### config.mk
export PLATFORM = asap7
export DESIGN_NAME = axi_lite_dma_csr_slave
export DESIGN_NICKNAME = d
export VERILOG_FILES = /design/src/rtl/axi_lite_dma_csr_slave.sv
export SDC_FILE = /design/constraint.sdc
export NUM_CORES = 1
export LEC_CHECK = 0
export ABC_AREA = 1
export BUFFER_PORTS_ARGS = -buffer_cell BUFx2_ASAP7_75t_R
export CORE_ASPECT_RATIO = 0.75
export CORE_UTILIZATION = 50
export CORNER = TC
export CTS_BUF_LIST = BUFx2_ASAP7_75t_R BUFx4_ASAP7_75t_R BUFx8_ASAP7_75t_R
export DETAILED_ROUTE_END_ITERATION = 16
export PLACE_DENSITY = 0.81
export REMOVE_ABC_BUFFERS = 1
export SLEW_MARGIN = 15
export SYNTH_ARGS = -nofsm -noshare
export SYNTH_HDL_FRONTEND = slang
export SYNTH_SLANG_ARGS = --single-unit
### constraint.sdc
# times in ps, capacitances in fF
create_clock -name clk -period 240 [get_ports clk]
set_input_delay 24 -clock clk [delete_from_list [all_inputs] [get_ports clk]]
set_output_delay 24 -clock clk [all_outputs]
set_load 1 [all_outputs]
### src/rtl/axi_lite_dma_csr_slave.sv
// AXI4-Lite control/status register block for one DMA channel (CR, SR, SA, LENGTH).
// Optional IOC interrupt path is compiled in with `define DMA_CSR_IRQ_EN.
module axi_lite_dma_csr_slave #(
  parameter int ADDR_W = 10,
  parameter int LEN_W  = 26
) (
  input  logic              clk,
  input  logic              rst,
  input  logic [ADDR_W-1:0] s_axi_lite_awaddr,
  input  logic              s_axi_lite_awvalid,
  output logic              s_axi_lite_awready,
  input  logic [31:0]       s_axi_lite_wdata,
  input  logic              s_axi_lite_wvalid,
  output logic              s_axi_lite_wready,
  output logic [1:0]        s_axi_lite_bresp,
  output logic              s_axi_lite_bvalid,
  input  logic              s_axi_lite_bready,
  input  logic [ADDR_W-1:0] s_axi_lite_araddr,
  input  logic              s_axi_lite_arvalid,
  output logic              s_axi_lite_arready,
  output logic [31:0]       s_axi_lite_rdata,
  output logic [1:0]        s_axi_lite_rresp,
  output logic              s_axi_lite_rvalid,
  input  logic              s_axi_lite_rready,
  output logic              run,
  output logic              start,
  output logic [31:0]       src_addr,
  output logic [LEN_W-1:0]  length,
  input  logic              engine_busy,
  input  logic              engine_done,
  output logic              irq
);

  localparam logic [7:0] A_CR  = 8'h00;
  localparam logic [7:0] A_SR  = 8'h04;
  localparam logic [7:0] A_SA  = 8'h18;
  localparam logic [7:0] A_LEN = 8'h28;
  localparam logic [1:0] RESP_OKAY   = 2'b00;
  localparam logic [1:0] RESP_DECERR = 2'b11;

  typedef enum logic {W_IDLE = 1'b0, W_RESP = 1'b1} w_state_t;
  typedef enum logic {R_IDLE = 1'b0, R_DATA = 1'b1} r_state_t;

  function automatic logic addr_mapped(input logic [7:0] a);
    return (a == A_CR) || (a == A_SR) || (a == A_SA) || (a == A_LEN);
  endfunction

  w_state_t r_wstate, w_wstate_nxt;
  r_state_t r_rstate, w_rstate_nxt;
  logic w_aw_acc, w_ar_acc;

  logic [7:0] w_waddr, w_raddr;
  logic w_wr_cr, w_wr_sr, w_wr_sa, w_wr_len, w_soft_rst, w_start_req;
  logic w_halted, w_idle, w_irqen_bit, w_ioc_bit, w_unused_irq;

  logic             r_rs, r_pend, r_start;
  logic [31:0]      r_sa;
  logic [LEN_W-1:0] r_len;
  logic [1:0]       r_bresp;
  logic [31:0]      r_rdata, w_rdata_mux;
  logic [1:0]       r_rresp, w_rresp_mux;

  // Write channel: state register
  always_ff @(posedge clk) begin
    if (rst) r_wstate <= W_IDLE;
    else     r_wstate <= w_wstate_nxt;
  end

  // Write channel: next state; address and data are only taken together
  always_comb begin
    w_wstate_nxt = r_wstate;
    case (r_wstate)
      W_IDLE: begin
        if (s_axi_lite_awvalid && s_axi_lite_wvalid) w_wstate_nxt = W_RESP;
        else                                          w_wstate_nxt = W_IDLE;
      end
      W_RESP: begin
        if (s_axi_lite_bready) w_wstate_nxt = W_IDLE;
        else                   w_wstate_nxt = W_RESP;
      end
      default: w_wstate_nxt = W_IDLE;
    endcase
  end

  // Write channel: outputs
  always_comb begin
    w_aw_acc = 1'b0;
    case (r_wstate)
      W_IDLE:  w_aw_acc = s_axi_lite_awvalid && s_axi_lite_wvalid;
      W_RESP:  w_aw_acc = 1'b0;
      default: w_aw_acc = 1'b0;
    endcase
  end

  // Read channel: state register
  always_ff @(posedge clk) begin
    if (rst) r_rstate <= R_IDLE;
    else     r_rstate <= w_rstate_nxt;
  end

  // Read channel: next state
  always_comb begin
    w_rstate_nxt = r_rstate;
    case (r_rstate)
      R_IDLE: begin
        if (s_axi_lite_arvalid) w_rstate_nxt = R_DATA;
        else                    w_rstate_nxt = R_IDLE;
      end
      R_DATA: begin
        if (s_axi_lite_rready) w_rstate_nxt = R_IDLE;
        else                   w_rstate_nxt = R_DATA;
      end
      default: w_rstate_nxt = R_IDLE;
    endcase
  end

  // Read channel: outputs
  always_comb begin
    w_ar_acc = 1'b0;
    case (r_rstate)
      R_IDLE:  w_ar_acc = s_axi_lite_arvalid;
      R_DATA:  w_ar_acc = 1'b0;
      default: w_ar_acc = 1'b0;
    endcase
  end

  assign w_waddr    = s_axi_lite_awaddr[7:0];
  assign w_raddr    = s_axi_lite_araddr[7:0];
  assign w_wr_cr    = w_aw_acc && (w_waddr == A_CR);
  assign w_wr_sr    = w_aw_acc && (w_waddr == A_SR);
  assign w_wr_sa    = w_aw_acc && (w_waddr == A_SA);
  assign w_wr_len   = w_aw_acc && (w_waddr == A_LEN);
  assign w_soft_rst = w_wr_cr && s_axi_lite_wdata[2];
  assign w_start_req = w_wr_len && r_rs;

  // Write response code, latched on acceptance
  always_ff @(posedge clk) begin
    if (rst)           r_bresp <= RESP_OKAY;
    else if (w_aw_acc) r_bresp <= addr_mapped(w_waddr) ? RESP_OKAY : RESP_DECERR;
    else               r_bresp <= r_bresp;
  end

  // CR.RS
  always_ff @(posedge clk) begin
    if (rst || w_soft_rst) r_rs <= 1'b0;
    else if (w_wr_cr)      r_rs <= s_axi_lite_wdata[0];
    else                   r_rs <= r_rs;
  end

  // SA and LENGTH
  always_ff @(posedge clk) begin
    if (rst || w_soft_rst) begin
      r_sa  <= 32'h0000_0000;
      r_len <= {LEN_W{1'b0}};
    end else begin
      if (w_wr_sa)  r_sa  <= s_axi_lite_wdata;
      else          r_sa  <= r_sa;
      if (w_wr_len) r_len <= s_axi_lite_wdata[LEN_W-1:0];
      else          r_len <= r_len;
    end
  end

  // Start pulse and pending flag; pend bridges the gap until the engine reports busy
  always_ff @(posedge clk) begin
    if (rst) r_start <= 1'b0;
    else     r_start <= w_start_req;
  end

  // Pending start tracking
  always_ff @(posedge clk) begin
    if (rst || w_soft_rst) r_pend <= 1'b0;
    else if (w_start_req)  r_pend <= 1'b1;
    else if (engine_busy || !r_rs || (w_wr_cr && !s_axi_lite_wdata[0])) r_pend <= 1'b0;
    else                   r_pend <= r_pend;
  end

`ifdef DMA_CSR_IRQ_EN
  logic r_ioc_irqen, r_ioc_irq, r_irq;

  // IOC interrupt enable
  always_ff @(posedge clk) begin
    if (rst || w_soft_rst) r_ioc_irqen <= 1'b0;
    else if (w_wr_cr)      r_ioc_irqen <= s_axi_lite_wdata[12];
    else                   r_ioc_irqen <= r_ioc_irqen;
  end

  // IOC status: engine_done set takes priority over a coincident W1C
  always_ff @(posedge clk) begin
    if (rst || w_soft_rst)                      r_ioc_irq <= 1'b0;
    else if (engine_done)                       r_ioc_irq <= 1'b1;
    else if (w_wr_sr && s_axi_lite_wdata[12])   r_ioc_irq <= 1'b0;
    else                                        r_ioc_irq <= r_ioc_irq;
  end

  // Registered interrupt line
  always_ff @(posedge clk) begin
    if (rst) r_irq <= 1'b0;
    else     r_irq <= r_ioc_irq && r_ioc_irqen;
  end

  assign w_irqen_bit  = r_ioc_irqen;
  assign w_ioc_bit    = r_ioc_irq;
  assign w_unused_irq = 1'b0;
  assign irq          = r_irq;
`else
  assign w_irqen_bit  = 1'b0;
  assign w_ioc_bit    = 1'b0;
  assign w_unused_irq = engine_done ^ w_wr_sr;
  assign irq          = 1'b0;
`endif

  assign w_halted = ~r_rs;
  assign w_idle   = r_rs && !engine_busy && !r_pend;

  // Read data mux over current register state
  always_comb begin
    w_rdata_mux = 32'h0000_0000;
    w_rresp_mux = RESP_OKAY;
    case (w_raddr)
      A_CR:  w_rdata_mux = {19'b0, w_irqen_bit, 11'b0, r_rs};
      A_SR:  w_rdata_mux = {19'b0, w_ioc_bit, 10'b0, w_idle, w_halted};
      A_SA:  w_rdata_mux = r_sa;
      A_LEN: w_rdata_mux = {{(32-LEN_W){1'b0}}, r_len};
      default: begin
        w_rdata_mux = 32'h0000_0000;
        w_rresp_mux = RESP_DECERR;
      end
    endcase
  end

  // Read data capture; held until the master takes it
  always_ff @(posedge clk) begin
    if (rst) begin
      r_rdata <= 32'h0000_0000;
      r_rresp <= RESP_OKAY;
    end else if (w_ar_acc) begin
      r_rdata <= w_rdata_mux;
      r_rresp <= w_rresp_mux;
    end else begin
      r_rdata <= r_rdata;
      r_rresp <= r_rresp;
    end
  end

  logic w_unused;
  assign w_unused = ^{s_axi_lite_awaddr[ADDR_W-1:8], s_axi_lite_araddr[ADDR_W-1:8], w_unused_irq};

  assign s_axi_lite_awready = w_aw_acc;
  assign s_axi_lite_wready  = w_aw_acc;
  assign s_axi_lite_bvalid  = (r_wstate == W_RESP);
  assign s_axi_lite_bresp   = r_bresp;
  assign s_axi_lite_arready = w_ar_acc;
  assign s_axi_lite_rvalid  = (r_rstate == R_DATA);
  assign s_axi_lite_rdata   = r_rdata;
  assign s_axi_lite_rresp   = r_rresp;
  assign run      = r_rs;
  assign start    = r_start;
  assign src_addr = r_sa;
  assign length   = r_len;

endmodule

==> results of run 1 <==
-- what timing repair did --
item / CTS / global route
setup endpoints to repair: 46 / 64
gates resized for setup: 38 / 8
gates cloned: 6 / 0
pin swaps: 3 / 2
hold endpoints to repair: 62 / 17
setup buffers: 8 / 2
hold buffers: 65 / 17
-- layer usage --
metal,track usage (%),up-vias,wire length (um)
M6,0,0,0
M3,22.3,500,866
M2,25.9,3203,669
M7,0,-,0
M1,-,2341,-
M5,2.99,0,74
M4,4.50,85,278
-- where the power goes --
part           switching, mW  internal, mW  total [mW]
Clock                  0.156         0.143       0.299
Combinational         0.0825        0.0817       0.164
Sequential           0.00633         0.490       0.496
Total                  0.245         0.714       0.959
-- final timing paths --
| path | slack [ps] | to | depth (start not counted) | from |
|---|---|---|---|---|
| worst max-delay path | -8 | length[7] | 8 | s_axi_lite_bvalid |
| worst min-delay path | 2 | src_addr[3] | 4 | s_axi_lite_wdata[3] |
| worst max register to register | -8 | length[7] | 8 | s_axi_lite_bvalid |
| worst min register to register | 66 | s_axi_lite_rdata[18] | 2 | s_axi_lite_rdata[18] |
-- sequential cells by signal, summed over array words and instances, names as in the netlist --
register and count:
r_pend 1, s_axi_lite_bvalid 1, s_axi_lite_rdata 32, start 1, run 1, length 26
src_addr 32, s_axi_lite_bresp 1, s_axi_lite_rresp 1, s_axi_lite_rvalid 1
-- stage by stage --
stage	worst slack, ps	power [mW]	utilization, %
after global routing	-14.9	0.982	68.2
after global placement	-1.82	0.638	60.3
final	-7.89	0.959	68.2
after detailed placement	-5.11	0.639	60.3
after floorplan	-240	0.583	-
after CTS	-6.14	0.953	67.0
-- synth_stat cells --
| master | count | area, um2 |
|---|---|---|
| AND2x2 | 11 | 0.962 |
| AND3x1 | 1 | 0.0875 |
| AO21x1 | 32 | 2.80 |
| AOI21x1 | 89 | 10.4 |
| AOI22x1 | 25 | 3.65 |
| BUFx2 | 21 | 1.53 |
| BUFx3 | 9 | 0.787 |
| BUFx4f | 3 | 0.350 |
| BUFx6f | 5 | 0.729 |
| DFFHQNx1 | 97 | 28.3 |
| INVx1 | 112 | 4.90 |
| INVx2 | 1 | 0.0583 |
| INVx3 | 1 | 0.0729 |
| INVx4 | 1 | 0.0875 |
| NAND2x1 | 104 | 9.10 |
| NAND2x2 | 3 | 0.437 |
| NAND3x1 | 34 | 5.45 |
| NAND3x2 | 1 | 0.292 |
| NOR2x1 | 24 | 2.10 |
| NOR2x2 | 1 | 0.146 |
| OA21x2 | 9 | 0.919 |
| OAI21x1 | 2 | 0.233 |
| OR3x1 | 1 | 0.0875 |
| OR4x1 | 2 | 0.204 |
| TIELOx1 | 1 | 0.0437 |
| XOR2x2 | 1 | 0.160 |
-- kinds of logic after synthesis --
kind of cell              after synthesis  share of synthesized area [%]
other                                   1                         0.0592
AOI/OAI and AO/OA                     157                           24.3
xor gates and xnor gates                1                          0.217
and+or+nand+nor                       182                           25.5
DFF                                    97                           38.3
buffers and inverters                 153                           11.5
-- worst max-delay path, cell delays in order (launching register included) --
cell and delay, ps:
DFFHQNx1 68, NAND3x2 27, BUFx6f 22, NOR2x2 10
NAND2x1 16, OAI21x1 19, BUFx6f 27, BUFx12f 24
AOI21x1 15
-- layout make-up --
type | instances | area share, %
well taps | 76 | 2.27
repair buffers | 276 | 23.6
clock inverters | 1 | 0.0745
tie cells | 1 | 0.0447
clock buffers | 15 | 1.91
inverters | 115 | 5.31
flip-flops and latches | 97 | 28.9
multi-input cells | 340 | 37.9
==> impl_metrics.py, run 1 <==
metrics = {
    "power": {
        "power_density_mw_per_mm2": 9810,
        "vdd_drop_max_mv": 4.01,
        "leakage_nw": 91.9,
    },
    "placed_design": {
        "dp_cells": 807,
        "portBuffers": 156,
        "post_dp_cell_area_um2": 86.5,
        "routabilityCongestion": 0.562,
        "dp_hpwl_mm": 1.27,
    },
    "yosys": {
        "syn_area_per_cell_um2": 0.125,
        "netlist_area_um2": 73.8,
        "yosys_warnings": 1,
        "ys_seq_elements": 97,
        "synth_cells": 591,
        "yosysSeqAreaShare_pct": 38.3,
        "synth_cell_type_count": 26,
    },
    "routing": {
        "routed_wl_mm": 1.89,
        "vias": 6129,
        "drc_errors": 0,
        "drt_iter0_markers": 66,
        "wl_per_cell_um": 2.05,
        "firstDrtPassIters": 4,
        "avgViaCountPerCell": 6.65,
        "drtAntennaViolNets": 0,
    },
    "global_route": {
        "grt_pass1_wl_mm": 2.90,
        "grt_overflow": 0,
        "grt_max_degree": 35,
        "grt.total_usage_pct": 11.4,
        "grt_pass1_vias": 5912,
    },
    "floorplan": {
        "io_pins": 163,
        "start_util_pct": 51.5,
        "die_area_um2": 201,
        "fp.coreArea_um2": 143,
        "dieHeight_um": 12.5,
        "num_rows": 38,
        "die_w_um": 16.0,
    },
    "worst_hold_path": {
        "hp-class": "input port to flop",
    },
    "layout": {
        "fin_area_um2": 97.8,
        "register_area_um2": 28.3,
        "drive_above_1_share_pct": 38.2,
        "layout-area-overhead-vs-synth_pct": 32.5,
        "antennaDiodeCount": 0,
        "mostFrequentLayoutCells": "BUFx2 (237), INVx1 (111), NAND2x1 (104), DFFHQNx1 (97), AOI21x1 (89)",
        "final_common_cell": "BUFx2",
        "fin_cells": 921,
        "fillers": 702,
        "nNetsFinal": 901,
        "multi_input_area_um2": 37.1,
    },
    "critical_path": {
        "crit_fanout": 10,
        "cp-end-kind": "flop",
        "critPathArrivalTime_ps": 301,
        "cp.required_ps": 293,
        "path_class": "flop to flop",
        "cp-start-kind": "flop",
    },
    "clocking": {
        "insertion_delay_ps": 66,
        "tritoncts": "done",
        "cts_buffers": 9,
        "clock_sinks": 97,
        "root_buffer": "BUFx4",
        "ctsHtreeMaxLevel": 3,
        "clockBufferDepth": 2,
        "path_clk_slew_ps": 27,
    },
    "sta": {
        "worst_slack_ps": -7.89,
        "post-route-min-period_ps": 248,
        "relSlewSlack_pct": 71.5,
        "worst_pin_slew_ps": 91.1,
        "hold_ws_ps": 2.47,
        "setup_tns_ps": -163,
        "setup_viol": 42,
        "skew_ps": 4.02,
        "slew_violations": 0,
        "rsz0062_at_grt": "yes",
        "hold_violations": 0,
        "period_share_pct": 103,
        "fmax_mhz": 4030,
    },
    "status": {
        "status": "complete, but fails checks",
        "violations": "negative setup slack",
    },
    "run": {
        "maxCapViolations": 0,
    },
}
No activity file was read; power rests on OpenSTA's default activity.
==> run 2, diff against run 1 <==
==> constraint.sdc (replaced) <==
# times in ps, capacitances in fF
create_clock -name clk -period 240 [get_ports clk]
set_input_delay 12 -clock clk [delete_from_list [all_inputs] [get_ports clk]]
set_output_delay 12 -clock clk [all_outputs]
set_load 1 [all_outputs]
==> impl_metrics.py, run 2 (synthesized netlist as in run 1, its figures left out) <==
metrics = {
    "layout": {
        "fillers": 676,
        "drive_above_1_share_pct": 37.5,
        "final_common_cell": "BUFx2",
        "mostFrequentLayoutCells": "BUFx2 (233), INVx1 (111), NAND2x1 (104), DFFHQNx1 (97), AOI21x1 (89)",
        "layout-area-overhead-vs-synth_pct": 29.5,
        "antennaDiodeCount": 0,
        "nNetsFinal": 894,
    },
    "global_route": {
        "grt_max_degree": 35,
        "grt.total_usage_pct": 10.9,
        "grt_pass1_wl_mm": 2.81,
        "grt_overflow": 0,
        "grt_pass1_vias": 5859,
    },
    "power": {
        "leakage_nw": 88.7,
        "power.total_mw": 0.898,
        "vdd_drop_max_mv": 3.62,
        "power_density_mw_per_mm2": 9390,
    },
    "clocking": {
        "clockBufferDepth": 2,
        "ctsHtreeMaxLevel": 3,
        "tritoncts": "done",
        "cts_buffers": 9,
        "root_buffer": "BUFx4",
        "path_clk_slew_ps": 27,
        "clock_sinks": 97,
        "insertion_delay_ps": 67,
    },
    "floorplan": {
        "die_w_um": 16.0,
        "start_util_pct": 51.5,
        "num_rows": 38,
        "die_area_um2": 201,
        "fp.coreArea_um2": 143,
        "dieHeight_um": 12.5,
        "io_pins": 163,
    },
    "placed_design": {
        "dp_hpwl_mm": 1.25,
        "portBuffers": 156,
        "dp_slack_ps": 2.24,
        "routabilityCongestion": 0.559,
    },
    "critical_path": {
        "cp.required_ps": 292,
        "crit_fanout": 26,
        "critPathArrivalTime_ps": 300,
        "cp-start-kind": "flop",
        "cp-end-kind": "flop",
        "path_class": "flop to flop",
    },
    "routing": {
        "firstDrtPassIters": 4,
        "drt_iter0_markers": 85,
        "vias": 5997,
        "wl_per_cell_um": 1.95,
        "m2Wirelength_um": 663,
        "routed-wl-m4_um": 251,
        "avgViaCountPerCell": 6.57,
        "routed_wl_mm": 1.78,
        "drc_errors": 0,
        "routed-wl-m3_um": 798,
        "drtAntennaViolNets": 0,
    },
    "sta": {
        "worst_pin_slew_ps": 93.8,
        "relSlewSlack_pct": 70.7,
        "period_share_pct": 103,
        "setup_tns_ps": -114,
        "fmax_mhz": 4040,
        "skew_ps": 4.20,
        "post-route-min-period_ps": 247,
        "worst_slack_ps": -7.34,
        "setup_viol": 34,
        "hold_violations": 0,
        "slew_violations": 0,
        "rsz0062_at_grt": "yes",
        "hold_ws_ps": 1.86,
    },
    "worst_hold_path": {
        "hp-class": "input port to flop",
    },
    "status": {
        "violations": "negative setup slack",
        "status": "complete, but fails checks",
    },
    "run": {
        "maxCapViolations": 0,
    },
}
[run 2: cell count changes in the layout (fill, tap and decap cells not counted), moves of 2 or more]
cell     before  now
BUFx12f       9    2
BUFx6f       13    8
INVx2         1    6
BUFx8         5    1
BUFx3        16   23
INVx3         2    0
BUFx2       237  233
[run 2: path summary, 6_finish.rpt]
kind         slack, ps                  from  cells after the start                  end
max                 -7     s_axi_lite_bvalid                      6         src_addr[22]
min                  2  s_axi_lite_araddr[6]                      6  s_axi_lite_rdata[1]
max reg2reg         -7     s_axi_lite_bvalid                      6         src_addr[22]
min reg2reg         66   s_axi_lite_rdata[4]                      2  s_axi_lite_rdata[4]
[run 2: repair_timing]
item	in CTS	in global routing
gates resized for setup	9	11
hold buffers	75	2
pin swaps	3	2
setup buffers	4	7
endpoints found under the setup margin	4	60
hold endpoints to repair	65	3
cloned	0	1
[run 2: area by class of cell]
cell class | count | area, um2 | share of cell area [%]
clock buffers | 11 | 1.17 | 1.22
clock inverters | 4 | 0.233 | 0.244
inverters | 115 | 5.21 | 5.44
multi-input cells | 340 | 37.0 | 38.7
flip-flops and latches | 97 | 28.3 | 29.6
well taps | 76 | 2.22 | 2.32
tie cells | 1 | 0.0437 | 0.0457
repair buffers | 269 | 21.5 | 22.5
[run 2: stage by stage]
| step | instance area (um2) | utilization, % | cells |
|---|---|---|---|
| floorplan | 70.5 | - | 553 |
| global placement | 86.9 | 60.6 | 809 |
| detailed placement | 86.9 | 60.6 | 809 |
| CTS | 94.4 | 65.8 | 903 |
| global route | 95.6 | 66.6 | 913 |
| finish | 95.6 | 66.6 | 913 |
[run 2: per-layer routing]
layer / vias to the layer above / track usage [%] / part of all wire, %
M1: 2326 / - / -
M2: 3108 / 25.0 / 37
M3: 476 / 21.1 / 45
M4: 87 / 4.44 / 14
M5: 0 / 2.61 / 3.8
M6: 0 / 0 / 0
M7: - / 0 / 0
[run 2: worst max-delay path: stages (launching register included)]
cell	delay [ps]
DFFHQNx1	68
NAND3x2	27
NOR2x1	19
NAND2x1	18
OAI21x1	25
BUFx10	41
AOI21x1	21
[run 2: where the power goes]
part           internal (mW)  leakage (nW)  switching [mW]
logic                 0.0764          65.7          0.0797
clock network         0.0901          1.59           0.156
registers              0.490          21.4         0.00612
total                  0.656          88.7           0.242
==> run 3, diff against run 2 <==
Settings changed: RECOVER_POWER set to 100.
==> impl_metrics.py, run 3 (synthesized netlist as in run 1, its figures left out) <==
metrics = {
    "status": {
        "status": "complete, but fails checks",
        "violations": "negative setup slack",
    },
    "layout": {
        "final_common_cell": "BUFx2",
        "layout-area-overhead-vs-synth_pct": 29.3,
        "antennaDiodeCount": 0,
        "fin_area_um2": 95.5,
        "drive_above_1_share_pct": 37.4,
        "nNetsFinal": 894,
        "mostFrequentLayoutCells": "BUFx2 (237), INVx1 (112), NAND2x1 (104), DFFHQNx1 (97), AOI21x1 (89)",
        "final_core_utilization_pct": 66.6,
    },
    "floorplan": {
        "die_area_um2": 201,
        "num_rows": 38,
        "io_pins": 163,
        "fp.coreArea_um2": 143,
        "start_util_pct": 51.5,
        "die_w_um": 16.0,
        "dieHeight_um": 12.5,
    },
    "placed_design": {
        "dp_slack_ps": 2.24,
        "post_dp_cell_area_um2": 86.9,
        "dp_hpwl_mm": 1.25,
        "portBuffers": 156,
        "routabilityCongestion": 0.559,
    },
    "clocking": {
        "insertion_delay_ps": 67,
        "clockBufferDepth": 2,
        "tritoncts": "done",
        "ctsHtreeMaxLevel": 3,
        "cts_buffers": 9,
        "path_clk_slew_ps": 27,
        "root_buffer": "BUFx4",
        "clock_sinks": 97,
    },
    "routing": {
        "routed-wl-m4_um": 248,
        "vias": 6053,
        "avgViaCountPerCell": 6.63,
        "wl_per_cell_um": 1.95,
        "routed_wl_mm": 1.78,
        "drtAntennaViolNets": 0,
        "top_layer_used": "M5",
        "drt_iter0_markers": 76,
        "routed-wl-m3_um": 795,
        "drc_errors": 0,
        "m2Wirelength_um": 671,
        "firstDrtPassIters": 4,
    },
    "critical_path": {
        "timing.rr.start": "s_axi_lite_bvalid",
        "cp.required_ps": 292,
        "reg2reg_depth": 6,
        "r2r_end": "src_addr[22]",
        "rrSetupSlack_ps": -6,
        "cp-start-kind": "flop",
        "path_class": "flop to flop",
        "crit_fanout": 26,
        "cp-end-kind": "flop",
        "critPathArrivalTime_ps": 298,
    },
    "global_route": {
        "grt_pass1_vias": 5859,
        "grt_pass1_wl_mm": 2.81,
        "grt_max_degree": 35,
        "grt.total_usage_pct": 10.9,
        "grt_overflow": 0,
    },
    "power": {
        "power_density_mw_per_mm2": 9400,
        "vdd_drop_max_mv": 3.62,
        "combPwrFrac_pct": 17.3,
        "power.switching_mw": 0.242,
        "internal_power_mw": 0.656,
        "clkPwrFrac_pct": 27.5,
        "seq_power_share_pct": 55.3,
        "power.total_mw": 0.898,
        "switching_share_pct": 27.0,
        "leakage_nw": 88.4,
    },
    "sta": {
        "worst_slack_ps": -5.78,
        "slew_violations": 0,
        "worst_pin_slew_ps": 136,
        "fmax_mhz": 4070,
        "relSlewSlack_pct": 57.6,
        "hold_ws_ps": 1.90,
        "rsz0062_at_grt": "yes",
        "setup_viol": 30,
        "period_share_pct": 102,
        "post-route-min-period_ps": 246,
        "skew_ps": 4.23,
        "hold_violations": 0,
    },
    "worst_hold_path": {
        "hold_start": "s_axi_lite_araddr[6]",
        "holdPathStages": 6,
        "min_to": "s_axi_lite_rdata[1]",
        "hp-class": "input port to flop",
    },
    "run": {
        "maxCapViolations": 0,
    },
}
run 3: worst max-delay path, stage by stage (launching register included):
cell and delay, ps:
DFFHQNx1 68, NAND3x2 27, NOR2x1 19, NAND2x1 18, OAI21x1 25, BUFx10 41, AOI21x1 21
run 3: final cells by class:
class | count | area (um2)
Clock inverter | 4 | 0.233
Fill cell | 680 | 48.0
Timing Repair Buffer | 269 | 21.4
Multi-Input combinational cell | 340 | 37.0
Sequential cell | 97 | 28.3
Tap cell | 76 | 2.22
Clock buffer | 11 | 1.17
Inverter | 115 | 5.19
Tie cell | 1 | 0.0437
run 3: metal layers:
metal	vias up	GRT usage, %
M1	2326	-
M3	474	21.1
M7	-	0
M4	86	4.44
M5	0	2.61
M2	3167	25.0
M6	0	0
run 3: metrics by stage:
step           setup TNS (ps)  instances
2_1_floorplan          -18318        553
3_3_place_gp                0        809
3_5_place_dp                0        809
4_1_cts                 -39.5        903
5_1_grt                  -590        913
6_report                -81.1        913
run 3: worst max path at each step:
| stage | start | to | slack (ps) | depth (start not counted) |
|---|---|---|---|---|
| 4_1_cts | s_axi_lite_bvalid | length[4] | -2 | 6 |
| 5_1_grt | s_axi_lite_bvalid | length[11] | -16 | 6 |
| 2_1_floorplan | s_axi_lite_bvalid | run | -240 | 5 |
| 6_report | s_axi_lite_bvalid | src_addr[22] | -6 | 6 |
| 3_3_place_gp | s_axi_lite_bvalid | length[19] | 2 | 6 |
| 3_5_place_dp | s_axi_lite_bvalid | length[4] | 2 | 6 |
run 3: timing repair:
action	in CTS	in global routing
hold buffers	75	2
setup buffers	4	7
setup endpoints to repair	4	60
pin swaps	3	2
hold endpoints to repair	65	3
resized for setup	9	11
cloned	0	1
run 3: power groups by stage:
stage,clock network [mW],logic (mW),registers [mW]
floorplan,0,0.0673,0.516
global placement,0,0.123,0.517
detailed placement,0,0.125,0.517
CTS,0.247,0.149,0.496
global route,0.260,0.163,0.497
finish,0.246,0.155,0.496
